===== src/rtl/dual_lane_rr_arbiter_pkg.sv =====
// Shared types and helpers for the dual-lane round-robin arbiter.
package dual_lane_rr_arbiter_pkg;

    // Per-lane ownership state
    typedef enum logic {
        IDLE = 1'b0,
        BUSY = 1'b1
    } lane_state_t;

    localparam int NUM_LANES = 2;

    // Width of the round-robin pointer; never narrower than one bit
    function automatic int ptr_width(input int width);
        return (width > 1) ? $clog2(width) : 1;
    endfunction

endpackage


===== src/rtl/first_two_set_bits.sv =====
// Combinational finder for the lowest and second-lowest set bits of a vector,
// each returned as a one-hot vector (zero when that bit does not exist).
module first_two_set_bits #(
    parameter int WIDTH = 12
) (
    input  logic [WIDTH-1:0] vec,
    output logic [WIDTH-1:0] first_o,
    output logic [WIDTH-1:0] second_o
);

    logic found_first;
    logic found_second;

    // Scan from LSB, marking the first two set bits encountered
    always_comb begin
        first_o      = '0;
        second_o     = '0;
        found_first  = 1'b0;
        found_second = 1'b0;
        for (int i = 0; i < WIDTH; i++) begin
            if (vec[i]) begin
                if (!found_first) begin
                    first_o[i]  = 1'b1;
                    found_first = 1'b1;
                end else if (!found_second) begin
                    second_o[i]  = 1'b1;
                    found_second = 1'b1;
                end
            end
        end
    end

endmodule


===== src/rtl/dual_lane_rr_arbiter.sv =====
// Round-robin arbiter sharing two resource lanes among WIDTH requesters,
// issuing up to two new grants per cycle. A lane is held until its done pulse.
module dual_lane_rr_arbiter
    import dual_lane_rr_arbiter_pkg::*;
#(
    parameter int WIDTH = 12
) (
    input  logic                        clk_i,
    input  logic                        rst_ni,
    input  logic [WIDTH-1:0]            req_i,
    input  logic [NUM_LANES-1:0]        done_i,
    output logic [WIDTH-1:0]            gnt0_o,
    output logic [WIDTH-1:0]            gnt1_o,
    output logic [NUM_LANES-1:0]        busy_o,
    output logic [ptr_width(WIDTH)-1:0] ptr_o
);

    localparam int PW = ptr_width(WIDTH);

    lane_state_t      state_q  [NUM_LANES];
    lane_state_t      state_d  [NUM_LANES];
    logic [WIDTH-1:0] owner_q  [NUM_LANES];
    logic [WIDTH-1:0] owner_d  [NUM_LANES];
    logic [WIDTH-1:0] lane_gnt [NUM_LANES];
    logic [PW-1:0]    ptr_q;
    logic [PW-1:0]    ptr_d;
    logic [PW-1:0]    last_idx;

    logic [WIDTH-1:0] eligible;
    logic [WIDTH-1:0] rot;
    logic [WIDTH-1:0] first_rot;
    logic [WIDTH-1:0] second_rot;
    logic [WIDTH-1:0] cand1;
    logic [WIDTH-1:0] cand2;
    logic [WIDTH-1:0] last_gnt;

    // Owner registers are zero whenever a lane is idle, so masking by them
    // excludes exactly the current owners, including ones releasing this cycle.
    assign eligible = req_i & ~owner_q[0] & ~owner_q[1];

    // Rotate right by the pointer so the pointer position becomes bit 0
    assign rot = WIDTH'({eligible, eligible} >> ptr_q);

    first_two_set_bits #(
        .WIDTH(WIDTH)
    ) u_first_two (
        .vec     (rot),
        .first_o (first_rot),
        .second_o(second_rot)
    );

    // Rotate candidates back to absolute requester indices
    assign cand1 = WIDTH'(({first_rot, first_rot} << ptr_q) >> WIDTH);
    assign cand2 = WIDTH'(({second_rot, second_rot} << ptr_q) >> WIDTH);

    // Hand candidates to lanes that were idle at the start of the cycle
    always_comb begin
        lane_gnt[0] = '0;
        lane_gnt[1] = '0;
        last_gnt    = '0;
        if (state_q[0] == IDLE && state_q[1] == IDLE) begin
            lane_gnt[0] = cand1;
            lane_gnt[1] = cand2;
            last_gnt    = (|cand2) ? cand2 : cand1;
        end else if (state_q[0] == IDLE) begin
            lane_gnt[0] = cand1;
            last_gnt    = cand1;
        end else if (state_q[1] == IDLE) begin
            lane_gnt[1] = cand1;
            last_gnt    = cand1;
        end
    end

    // Advance the pointer just past the last granted candidate
    always_comb begin
        last_idx = '0;
        for (int i = 0; i < WIDTH; i++) begin
            if (last_gnt[i]) begin
                last_idx = PW'(i);
            end
        end
        ptr_d = ptr_q;
        if (|last_gnt) begin
            ptr_d = (last_idx == PW'(WIDTH - 1)) ? '0 : last_idx + PW'(1);
        end
    end

    // Lane FSM next state: grants only into idle lanes, done only frees busy lanes
    always_comb begin
        for (int l = 0; l < NUM_LANES; l++) begin
            state_d[l] = state_q[l];
            owner_d[l] = owner_q[l];
            case (state_q[l])
                IDLE: begin
                    if (|lane_gnt[l]) begin
                        state_d[l] = BUSY;
                        owner_d[l] = lane_gnt[l];
                    end
                end
                BUSY: begin
                    if (done_i[l]) begin
                        state_d[l] = IDLE;
                        owner_d[l] = '0;
                    end
                end
                default: begin
                    state_d[l] = IDLE;
                    owner_d[l] = '0;
                end
            endcase
        end
    end

    // State, owner and pointer registers with asynchronous clear
    always_ff @(posedge clk_i or negedge rst_ni) begin
        if (!rst_ni) begin
            for (int l = 0; l < NUM_LANES; l++) begin
                state_q[l] <= IDLE;
                owner_q[l] <= '0;
            end
            ptr_q <= '0;
        end else begin
            for (int l = 0; l < NUM_LANES; l++) begin
                state_q[l] <= state_d[l];
                owner_q[l] <= owner_d[l];
            end
            ptr_q <= ptr_d;
        end
    end

    assign gnt0_o    = (state_q[0] == BUSY) ? owner_q[0] : '0;
    assign gnt1_o    = (state_q[1] == BUSY) ? owner_q[1] : '0;
    assign busy_o[0] = (state_q[0] == BUSY);
    assign busy_o[1] = (state_q[1] == BUSY);
    assign ptr_o     = ptr_q;

endmodule


===== config.mk =====
export PLATFORM = asap7
export DESIGN_NAME = dual_lane_rr_arbiter
export DESIGN_NICKNAME = d
export VERILOG_FILES = /design/src/rtl/dual_lane_rr_arbiter_pkg.sv /design/src/rtl/first_two_set_bits.sv /design/src/rtl/dual_lane_rr_arbiter.sv
export SDC_FILE = /design/constraint.sdc
export NUM_CORES = 1
export LEC_CHECK = 0
export BUFFER_PORTS_ARGS = -buffer_cell BUFx2_ASAP7_75t_R
export CORE_MARGIN = 3
export CORE_UTILIZATION = 57
export CORNER = TC
export DETAILED_ROUTE_END_ITERATION = 6
export GPL_TIMING_DRIVEN = 0
export PLACE_DENSITY = 0.88
export SLEW_MARGIN = 20
export SYNTH_ARGS = -nofsm -noshare
export SYNTH_HDL_FRONTEND = slang
export SYNTH_SLANG_ARGS = --single-unit

===== constraint.sdc =====
# times in ps, capacitances in fF
create_clock -name clk_i -period 700 [get_ports clk_i]
set_clock_uncertainty 10 [all_clocks]
set_input_delay 105 -clock clk_i [delete_from_list [all_inputs] [get_ports clk_i]]
set_output_delay 105 -clock clk_i [all_outputs]
set_load 2 [all_outputs]

-- Word-level counts from Yosys, hierarchy flattened
Index checks and enable logic that the tools add are counted.
- add/sub/neg operators: 1
- equal/unequal tests: 5
- shift operators: 3
- multiplexer cells: 116
- bitwise operators: 6
- reductions and logical operators: 7
- operators with widths (operator ; count):
    $mux 12 ; 12
    $mux 1 ; 88
    $pmux 12 s2 ; 2
    $reduce_or 12->1 ; 4
    $shl 24x4->24 ; 2
    $mux 4 ; 11
    $and 12x12->12 ; 2
    $mux 24 ; 1
    $not 12->12 ; 2
    $shr 24x4->12 ; 1
    $add 4x1->4 const B ; 1
    $eq 4x4->1 const B ; 1
    $ne 2x1->1 const B ; 2
    $ne 2x2->1 const B ; 2
    $pmux 1 s2 ; 2
    $reduce_and 2->1 ; 2
    $not 1->1 ; 2
    $logic_and 1x1->1 ; 1
- flip-flop bits (word level): 30
- input port bits: 16
- logic and storage cells: 143

-- Depth between registers and ports, before layout
Gate-level depths: netlist (run 1).
- word-level depth: 45
- mapped depth: 22
- gate-level depth less buffers: 17

-- Hierarchy
From an unflattened synthesis (run 1), not the netlist that was laid out.
- cells, all modules: 723
- area total of the unflattened synthesis: 78.499 um^2
- by module, submodules not included (module ; times used ; cells each ; area each (um^2)):
    dual_lane_rr_arbiter ; 1 ; 627 ; 69.634
    first_two_set_bits ; 1 ; 96 ; 8.865

-- Worst setup path before layout (run 1)
OpenSTA, ideal clock, no wires.
- kind: input port to flip-flop
- start: in req_i[11]
- end: reg ptr_q[1] (netlist: ptr_o[1])
- library setup time: 21.2 ps
- arrival: 730.0 ps
- slack: -61.2 ps
- stages on the path: 19
- cells stage by stage: AND4x1 AO211x2 AO33x2 OR4x1 BUFx3 OR4x1 AOI211x1 AOI221x1 OA33x2 AO221x1 OA211x2 AND5x1 AND2x2 BUFx6f AO21x1 OR5x1 OR4x1 OR2x2 NAND2x1
- longest elaborated chain between the ends: 44
- elaborated cells on any way between the ends: 108
- classes of those cells: add/sub: 1; eq/ne: 1; shift: 3; mux: 99; bitwise: 2; reduce/logical: 2
- ends and longest elaborated chain (item ; line ; text):
    from (decl) ; dual_lane_rr_arbiter.sv:10 ; input logic [WIDTH-1:0] req_i,
    $and 12x12->12 (*) (2 in a row) ; dual_lane_rr_arbiter.sv:39 ; assign eligible = req_i & ~owner_q[0] & ~owner_q[1];
    $shr 24x4->12 (*) ; dual_lane_rr_arbiter.sv:42 ; assign rot = WIDTH'({eligible, eligible} >> ptr_q);
    $mux 1 ; first_two_set_bits.sv:21 ; if (vec[i]) begin
    $mux 1 ; first_two_set_bits.sv:22 ; if (!found_first) begin
    $mux 1 ; first_two_set_bits.sv:21 ;
    $mux 1 ; first_two_set_bits.sv:22 ;
    $mux 1 ; first_two_set_bits.sv:21 ;
    $mux 1 ; first_two_set_bits.sv:22 ;
    [18 not listed] ; - ;
    $shl 24x4->24 ; dual_lane_rr_arbiter.sv:54 ; assign cand2 = WIDTH'(({second_rot, second_rot} << ptr_q) >> WIDTH);
    $reduce_or 12->1 ; dual_lane_rr_arbiter.sv:64 ; last_gnt = (|cand2) ? cand2 : cand1;
    $mux 12 ; dual_lane_rr_arbiter.sv:64 ;
    $mux 12 (*) ; dual_lane_rr_arbiter.sv:61 ; if (state_q[0] == IDLE && state_q[1] == IDLE) begin
    $mux 1 ; dual_lane_rr_arbiter.sv:78 ; if (last_gnt[i]) begin
    $mux 4 (10 in a row) ; dual_lane_rr_arbiter.sv:78 ;
    $add 4x1->4 or $eq 4x4->1 (tied branches) ; dual_lane_rr_arbiter.sv:84 ; ptr_d = (last_idx == PW'(WIDTH - 1)) ? '0 : last_idx + PW'(1);
    $mux 4 ; dual_lane_rr_arbiter.sv:84 ;
    to (signal assigned) ; dual_lane_rr_arbiter.sv:127 ; ptr_q <= ptr_d;
    to (decl) ; dual_lane_rr_arbiter.sv:25 ; logic [PW-1:0] ptr_q;
Mark *: on every way between the ends. The rest lies on a longest branch, timed or not.
A chain may end at the register's enable or synchronous reset.

-- Final worst setup path (run 1)
- start: reg ptr_q[1] (netlist: ptr_o[1])
- end: reg ptr_q[1] (netlist: ptr_o[1])
- longest elaborated chain between the ends: 42
- elaborated cells on any way between the ends: 106
- classes of those cells: add/sub: 1; eq/ne: 1; shift: 3; mux: 99; reduce/logical: 2
- ends and longest elaborated chain (item ; line):
    $shr 24x4->12 ; dual_lane_rr_arbiter.sv:42
    $mux 1 ; first_two_set_bits.sv:21
    $mux 1 ; first_two_set_bits.sv:22
    $mux 1 ; first_two_set_bits.sv:21
    $mux 1 ; first_two_set_bits.sv:22
    $mux 1 ; first_two_set_bits.sv:21
    $mux 1 ; first_two_set_bits.sv:22
    $mux 1 ; first_two_set_bits.sv:21
    [17 not listed] ; -
    $shl 24x4->24 ; dual_lane_rr_arbiter.sv:54
    $reduce_or 12->1 ; dual_lane_rr_arbiter.sv:64
    $mux 12 ; dual_lane_rr_arbiter.sv:64
    $mux 12 (*) ; dual_lane_rr_arbiter.sv:61
    $mux 1 ; dual_lane_rr_arbiter.sv:78
    $mux 4 (10 in a row) ; dual_lane_rr_arbiter.sv:78
    $add 4x1->4 or $eq 4x4->1 (tied branches) ; dual_lane_rr_arbiter.sv:84
    $mux 4 ; dual_lane_rr_arbiter.sv:84
Marked as above.

==> results_dict.tcl, run 1 <==
set metrics [dict create \
    diodes 0 \
    setup_ws_ps -78.33 \
    cp-startpoint "ptr_o[1]" \
    ctsHoldBuffers 0 \
    synthTopCellsByArea "DFFASRHQNx1 (13%), AO211x2 (9.7%), AO21x1 (6.1%)" \
    hp-class "primary input to flop" \
    layout_commonest_cell "BUFx2" \
    dr_wl_m3_mm 1.357 \
    synth_area_leader_cell "DFFASRHQNx1" \
    synth_top_cell_area_share_pct 12.81 \
    yosysWarningCount 1 \
    yosysSeqAreaShare_pct 12.81 \
    grt_pass1_wl_mm 4.001 \
    htreeDepth 2 \
    utilization_pct 67.71 \
    vias 8774 \
    nets 853 \
    crit_path_end "ptr_o[1]" \
    ys_types 46 \
    place_area_um2 96.33 \
    r2r_cells 22 \
    critPathMaxFanout 6 \
    die_h_um 18.48 \
    route.m4.wl_um 408 \
    ys_ff_latch 30 \
    cts_buffers 5 \
    dp.cells 880 \
    start_util_pct 58.81 \
    hold_depth 2 \
    ios 46 \
    m2_length_um 804 \
    worstPathCellList "BUFx6f, BUFx12f, AND4x2, AO211x2, OA211x2, OR4x1, OR5x1, BUFx6f, OA31x2, OR3x1, OA21x2, AO21x1, OA222x2, AND5x2, AND2x4, BUFx6f, BUFx6f, AO31x2, OR4x1, OR4x1, OR2x2, NAND2x1" \
    post-route-period-util_pct 111.2 \
    layout_common_cells "BUFx2 (86), AO21x1 (61), NOR2x1 (50), BUFx3 (44), AND2x2 (41)" \
    critPathMostFrequentCell "BUFx6f" \
    max_slew.worst_pin.slew_ps 130.3 \
    fillers 678 \
    timing.rr.end "ptr_o[1]" \
    outcome "complete, but fails checks" \
    finalHoldViolCount 0 \
    cp.arrival_ps 805 \
    rows 45 \
    final_cell_count_no_fill 928 \
    fp.dieArea_um2 341.4 \
    die_width_um 18.48 \
    synthesis.area_um2 88.75 \
    grt_usage_pct 8.840 \
    viasPerCell 9.455 \
    regArea_um2 11.37 \
    multi_input_area_um2 72.38 \
    clk_latency_ps 55 \
    clockRootBuffer "BUFx4" \
    first_pass_iters 6 \
    netlist_instances 716 \
    violations "negative setup slack" \
    cts_max_path_buffers 2 \
    wl_per_cell_um 2.889 \
    grt_setup_unrepaired "yes" \
    slowest_delay_ps 70 \
    slew_headroom_pct 59.28 \
    drv_slew 0 \
    grt_pass1_vias 7499 \
    gp_congestion 0.6394 \
    cts_tree "built" \
    route.detailed.drc 0 \
    drtIter0Drc 338 \
    drive_gt1_share_pct 43.32 \
    cpMaxStageDelayCell "DFFASRHQNx1" \
    clock-sinks 30 \
    wirelength_mm 2.681 \
    clkTransAtPathRegs_ps 21 \
    r2r_slack_ps -78 \
    core_um2 150.9 \
    fin_area_um2 102.2 \
    cp-start-kind "flop" \
    grt_overflow 0 \
    hold_ws_ps 49.84 \
    critPathRequiredTime_ps 727 \
    place_hpwl_mm 2.068 \
    fmax_ghz 1.285 \
    max_cap_violations 0 \
    avgSynthCellArea_um2 0.1239 \
    cp-end-kind "flop" \
    portBuffers 45 \
    asyncSetResetFlopFracSynth_pct 100.0 \
    areaGrowthSynthToFinish_pct 15.13 \
    crit_type "flop to flop" \
    min_period_ps 778.3 \
    ys.flop_type "DFFASRHQNx1" \
    final_antenna_net_count 0 \
    rr_startpoint "ptr_o[1]" \
    grt_max_degree 31 \
    finalSetupViolations 17 \
]
registers in the layout, indices dropped and copies added (netlist names):
name	cells
busy_o	2
owner_q	24
ptr_o	4
final cells by class:
| cell class | instances | area share, % |
|---|---|---|
| plain buffers | 58 | 5.023 |
| clock inverters | 1 | 0.07135 |
| clock buffers | 7 | 0.8990 |
| repair buffers | 86 | 6.935 |
| well taps | 90 | 2.568 |
| inverters | 27 | 1.256 |
| tie cells | 30 | 1.284 |
| flip-flops and latches | 30 | 11.13 |
| multi-input cells | 599 | 70.83 |
synth_stat cells, types with 23 or more instances:
master,count
AOI211x1,29
OR3x1,35
DFFASRHQNx1,30
NOR2x1,50
BUFx2,47
AO211x2,37
AO21x1,62
NAND2x1,42
AND4x1,25
OA21x2,24
AND2x2,44
AND3x1,33
INVx1,24
OAI21x1,31
OA211x2,23
layer usage:
layer  track usage [%]  part of all wire [%]  vias up
M1                   -                     -     3006
M2               19.60                    30     4570
M3               19.16                    51     1033
M4               1.503                    15      165
M5               1.983                   4.1        0
M6                   0                     0        0
M7                   0                     0        -
critical path, delay by kind of cell, from the launching register on:
family | cells | cell delay (ps)
AO/OA/AOI/OAI | 7 | 211
AND/OR/NAND/NOR | 10 | 349
flip-flops | 1 | 70
buffers and inverters | 5 | 112
repair_timing:
action,in CTS,in global routing
pin swaps,42,21
resized for setup,18,16
setup buffers,32,7
setup endpoints to repair,21,27
cloned,2,0
how the worst min path moves through the flow:
stage / startpoint / endpoint / slack, ps
2_1_floorplan: owner_q[9] / owner_q[9] / 52
3_3_place_gp: owner_q[5] / owner_q[5] / 56
3_5_place_dp: owner_q[4] / owner_q[4] / 55
4_1_cts: done_i[1] / busy_o[1] / 50
5_1_grt: done_i[1] / busy_o[1] / 49
6_report: done_i[1] / busy_o[1] / 50
cell families (layout without fill, tap and decap cells):
logic type	Yosys count	count (layout)	synth area share, %
AO/OA/AOI/OAI	297	297	47.30
AND/OR/NAND/NOR	297	297	32.07
other	1	30	0.04929
flip-flops	30	30	12.81
adder cells (fa/ha/maj)	1	1	0.1479
buffers and inverters	86	179	6.900
XOR/XNOR	4	4	0.7229
through the flow:
stage	TNS, ps	setup WS (ps)
2_1_floorplan	-303.5	-58.78
3_3_place_gp	-1500	-135.3
3_5_place_dp	-1744	-143.1
4_1_cts	-705.4	-70.13
5_1_grt	-976.9	-88.82
6_report	-844.7	-78.33
Power of run 1 is not shown: default switching activity piles up to over one toggle a cycle in this logic, so the estimate is an artifact.
==> run 2, diff against run 1 <==
Settings changed: CTS_BUF_LIST from default to BUFx8_ASAP7_75t_R BUFx16f_ASAP7_75t_R.
==> run 2 against run 1 <==
Against the previous run: global-route usage is essentially flat; flip-flop and latch count unchanged; critical path depth is 1 lower; via count is 0.18% lower; utilization rose by 0.30 points; the run still ends with negative setup slack unresolved; die area unchanged; setup slack better by 7.4 ps; wire length up 0.30%; final area up 0.44%; count of clock-buffer cells in the layout down 2; non-clock buffer count increased by 5; first-iteration DRC count shrank 2.7%.
==> results_dict.tcl, run 2 (same netlist as run 1, synthesis figures left out) <==
set metrics [dict create \
    outcome "complete, but fails checks" \
    violations "negative setup slack" \
    first_pass_iters 4 \
    ctsHoldBuffers 0 \
    crit_type "flop to flop" \
    max_cap_violations 0 \
    clkTransAtPathRegs_ps 14 \
    grt_max_degree 31 \
    nets 858 \
    grt_usage_pct 8.815 \
    gp_congestion 0.6394 \
    hold_ws_ps 57.13 \
    min_period_ps 770.9 \
    grt_pass1_vias 7555 \
    cts_buffers 5 \
    core_um2 150.9 \
    drive_gt1_share_pct 43.77 \
    grt_setup_unrepaired "yes" \
    critPathMaxFanout 10 \
    cp-end-kind "flop" \
    final_antenna_net_count 0 \
    ios 46 \
    clock-sinks 30 \
    setup_ws_ps -70.89 \
    layout_commonest_cell "BUFx2" \
    hp-class "flop to flop" \
    rows 45 \
    vias 8758 \
    grt_overflow 0 \
    slew_headroom_pct 59.03 \
    diodes 0 \
    place_hpwl_mm 2.068 \
    critPathRequiredTime_ps 717 \
    largest-register "owner_q" \
    final_cell_count_no_fill 933 \
    largest_reg_flops 24 \
    drv_slew 0 \
    layout_common_cells "BUFx2 (87), AO21x1 (60), BUFx3 (50), NOR2x1 (50), AND2x2 (41)" \
    clk_latency_ps 47 \
    fp.dieArea_um2 341.4 \
    clockRootBuffer "BUFx8" \
    wl_per_cell_um 2.882 \
    fillers 680 \
    cp-start-kind "flop" \
    rr_startpoint "ptr_o[1]" \
    die_width_um 18.48 \
    post-route-period-util_pct 110.1 \
    cts_tree "built" \
    drtIter0Drc 329 \
    route.detailed.drc 0 \
    portBuffers 45 \
    fmax_ghz 1.297 \
    dp.cells 880 \
    start_util_pct 58.81 \
    finalSetupViolations 22 \
    cp.arrival_ps 788 \
    cts_max_path_buffers 2 \
    areaGrowthSynthToFinish_pct 15.64 \
    max_slew.worst_pin.slew_ps 131.1 \
    die_h_um 18.48 \
    hp-start "owner_q[4]" \
    viasPerCell 9.387 \
    cp-startpoint "ptr_o[1]" \
    htreeDepth 2 \
    grt_pass1_wl_mm 3.999 \
    wirelength_mm 2.689 \
    finalHoldViolCount 0 \
]
==> run 2: per-stage QoR <==
step | utilization, % | setup WS (ps) | setup TNS (ps) | cell area [µm²]
after detailed placement | 63.84 | -143.1 | -1744 | 96.33
final | 68.01 | -70.89 | -786.1 | 102.6
after global placement | 63.84 | -135.3 | -1500 | 96.33
after CTS | 66.90 | -63.66 | -667.9 | 101.0
after global routing | 68.01 | -81.28 | -993.5 | 102.6
after floorplan | - | -58.78 | -303.5 | 90.43
==> run 2: worst paths after layout <==
| path | to | depth (start not counted) | slack (ps) |
|---|---|---|---|
| worst max-delay path | ptr_o[2] | 21 | -71 |
| worst min-delay path | owner_q[4] | 1 | 57 |
| worst max register to register | ptr_o[2] | 21 | -71 |
| worst min register to register | owner_q[4] | 1 | 57 |
| max in group asynchronous | ptr_o[1] | 1 | 583 |
| min in group asynchronous | owner_q[21] | 1 | 68 |
==> run 2: layout make-up <==
type / count / area [µm²] / area share (%)
inverter: 27 / 1.268 / 1.236
clock buffer: 5 / 0.8748 / 0.8524
clock inverter: 3 / 0.1895 / 0.1847
multi-input combinational: 599 / 72.46 / 70.61
buffer: 58 / 5.074 / 4.944
timing repair buffer: 91 / 7.450 / 7.260
tie: 30 / 1.312 / 1.279
sequential: 30 / 11.37 / 11.08
tap: 90 / 2.624 / 2.557
==> run 2: per-layer routing <==
metal	track usage, %	wire [µm]	share of wire [%]
M7	0	0	0
M6	0	0	0
M5	2.146	117	4.4
M4	1.799	413	15
M3	19.03	1353	50
M2	19.23	804	30
==> run 2: worst max-delay path: stages (launching register included) <==
cell and delay, ps:
DFFASRHQNx1 66, BUFx6f 27, INVx4 12, BUFx4f 27
AO211x2 29, OA211x2 41, OR4x1 54, OR5x1 57
BUFx6f 25, AO21x1 21, OR2x2 23, AO32x1 42
OA21x2 34, OA222x2 36, AND5x2 33, AND2x4 23
BUFx2 27, AO31x2 22, OR4x1 42, OR3x1 38
NOR2x1 18, AO221x1 35
==> run 2: repair_timing <==
action | CTS | global route
gates resized for setup | 15 | 14
setup endpoints to repair | 21 | 25
setup buffers | 29 | 14
cloned | 3 | 0
pin swaps | 32 | 27
Power of run 2 is left out for the same reason.
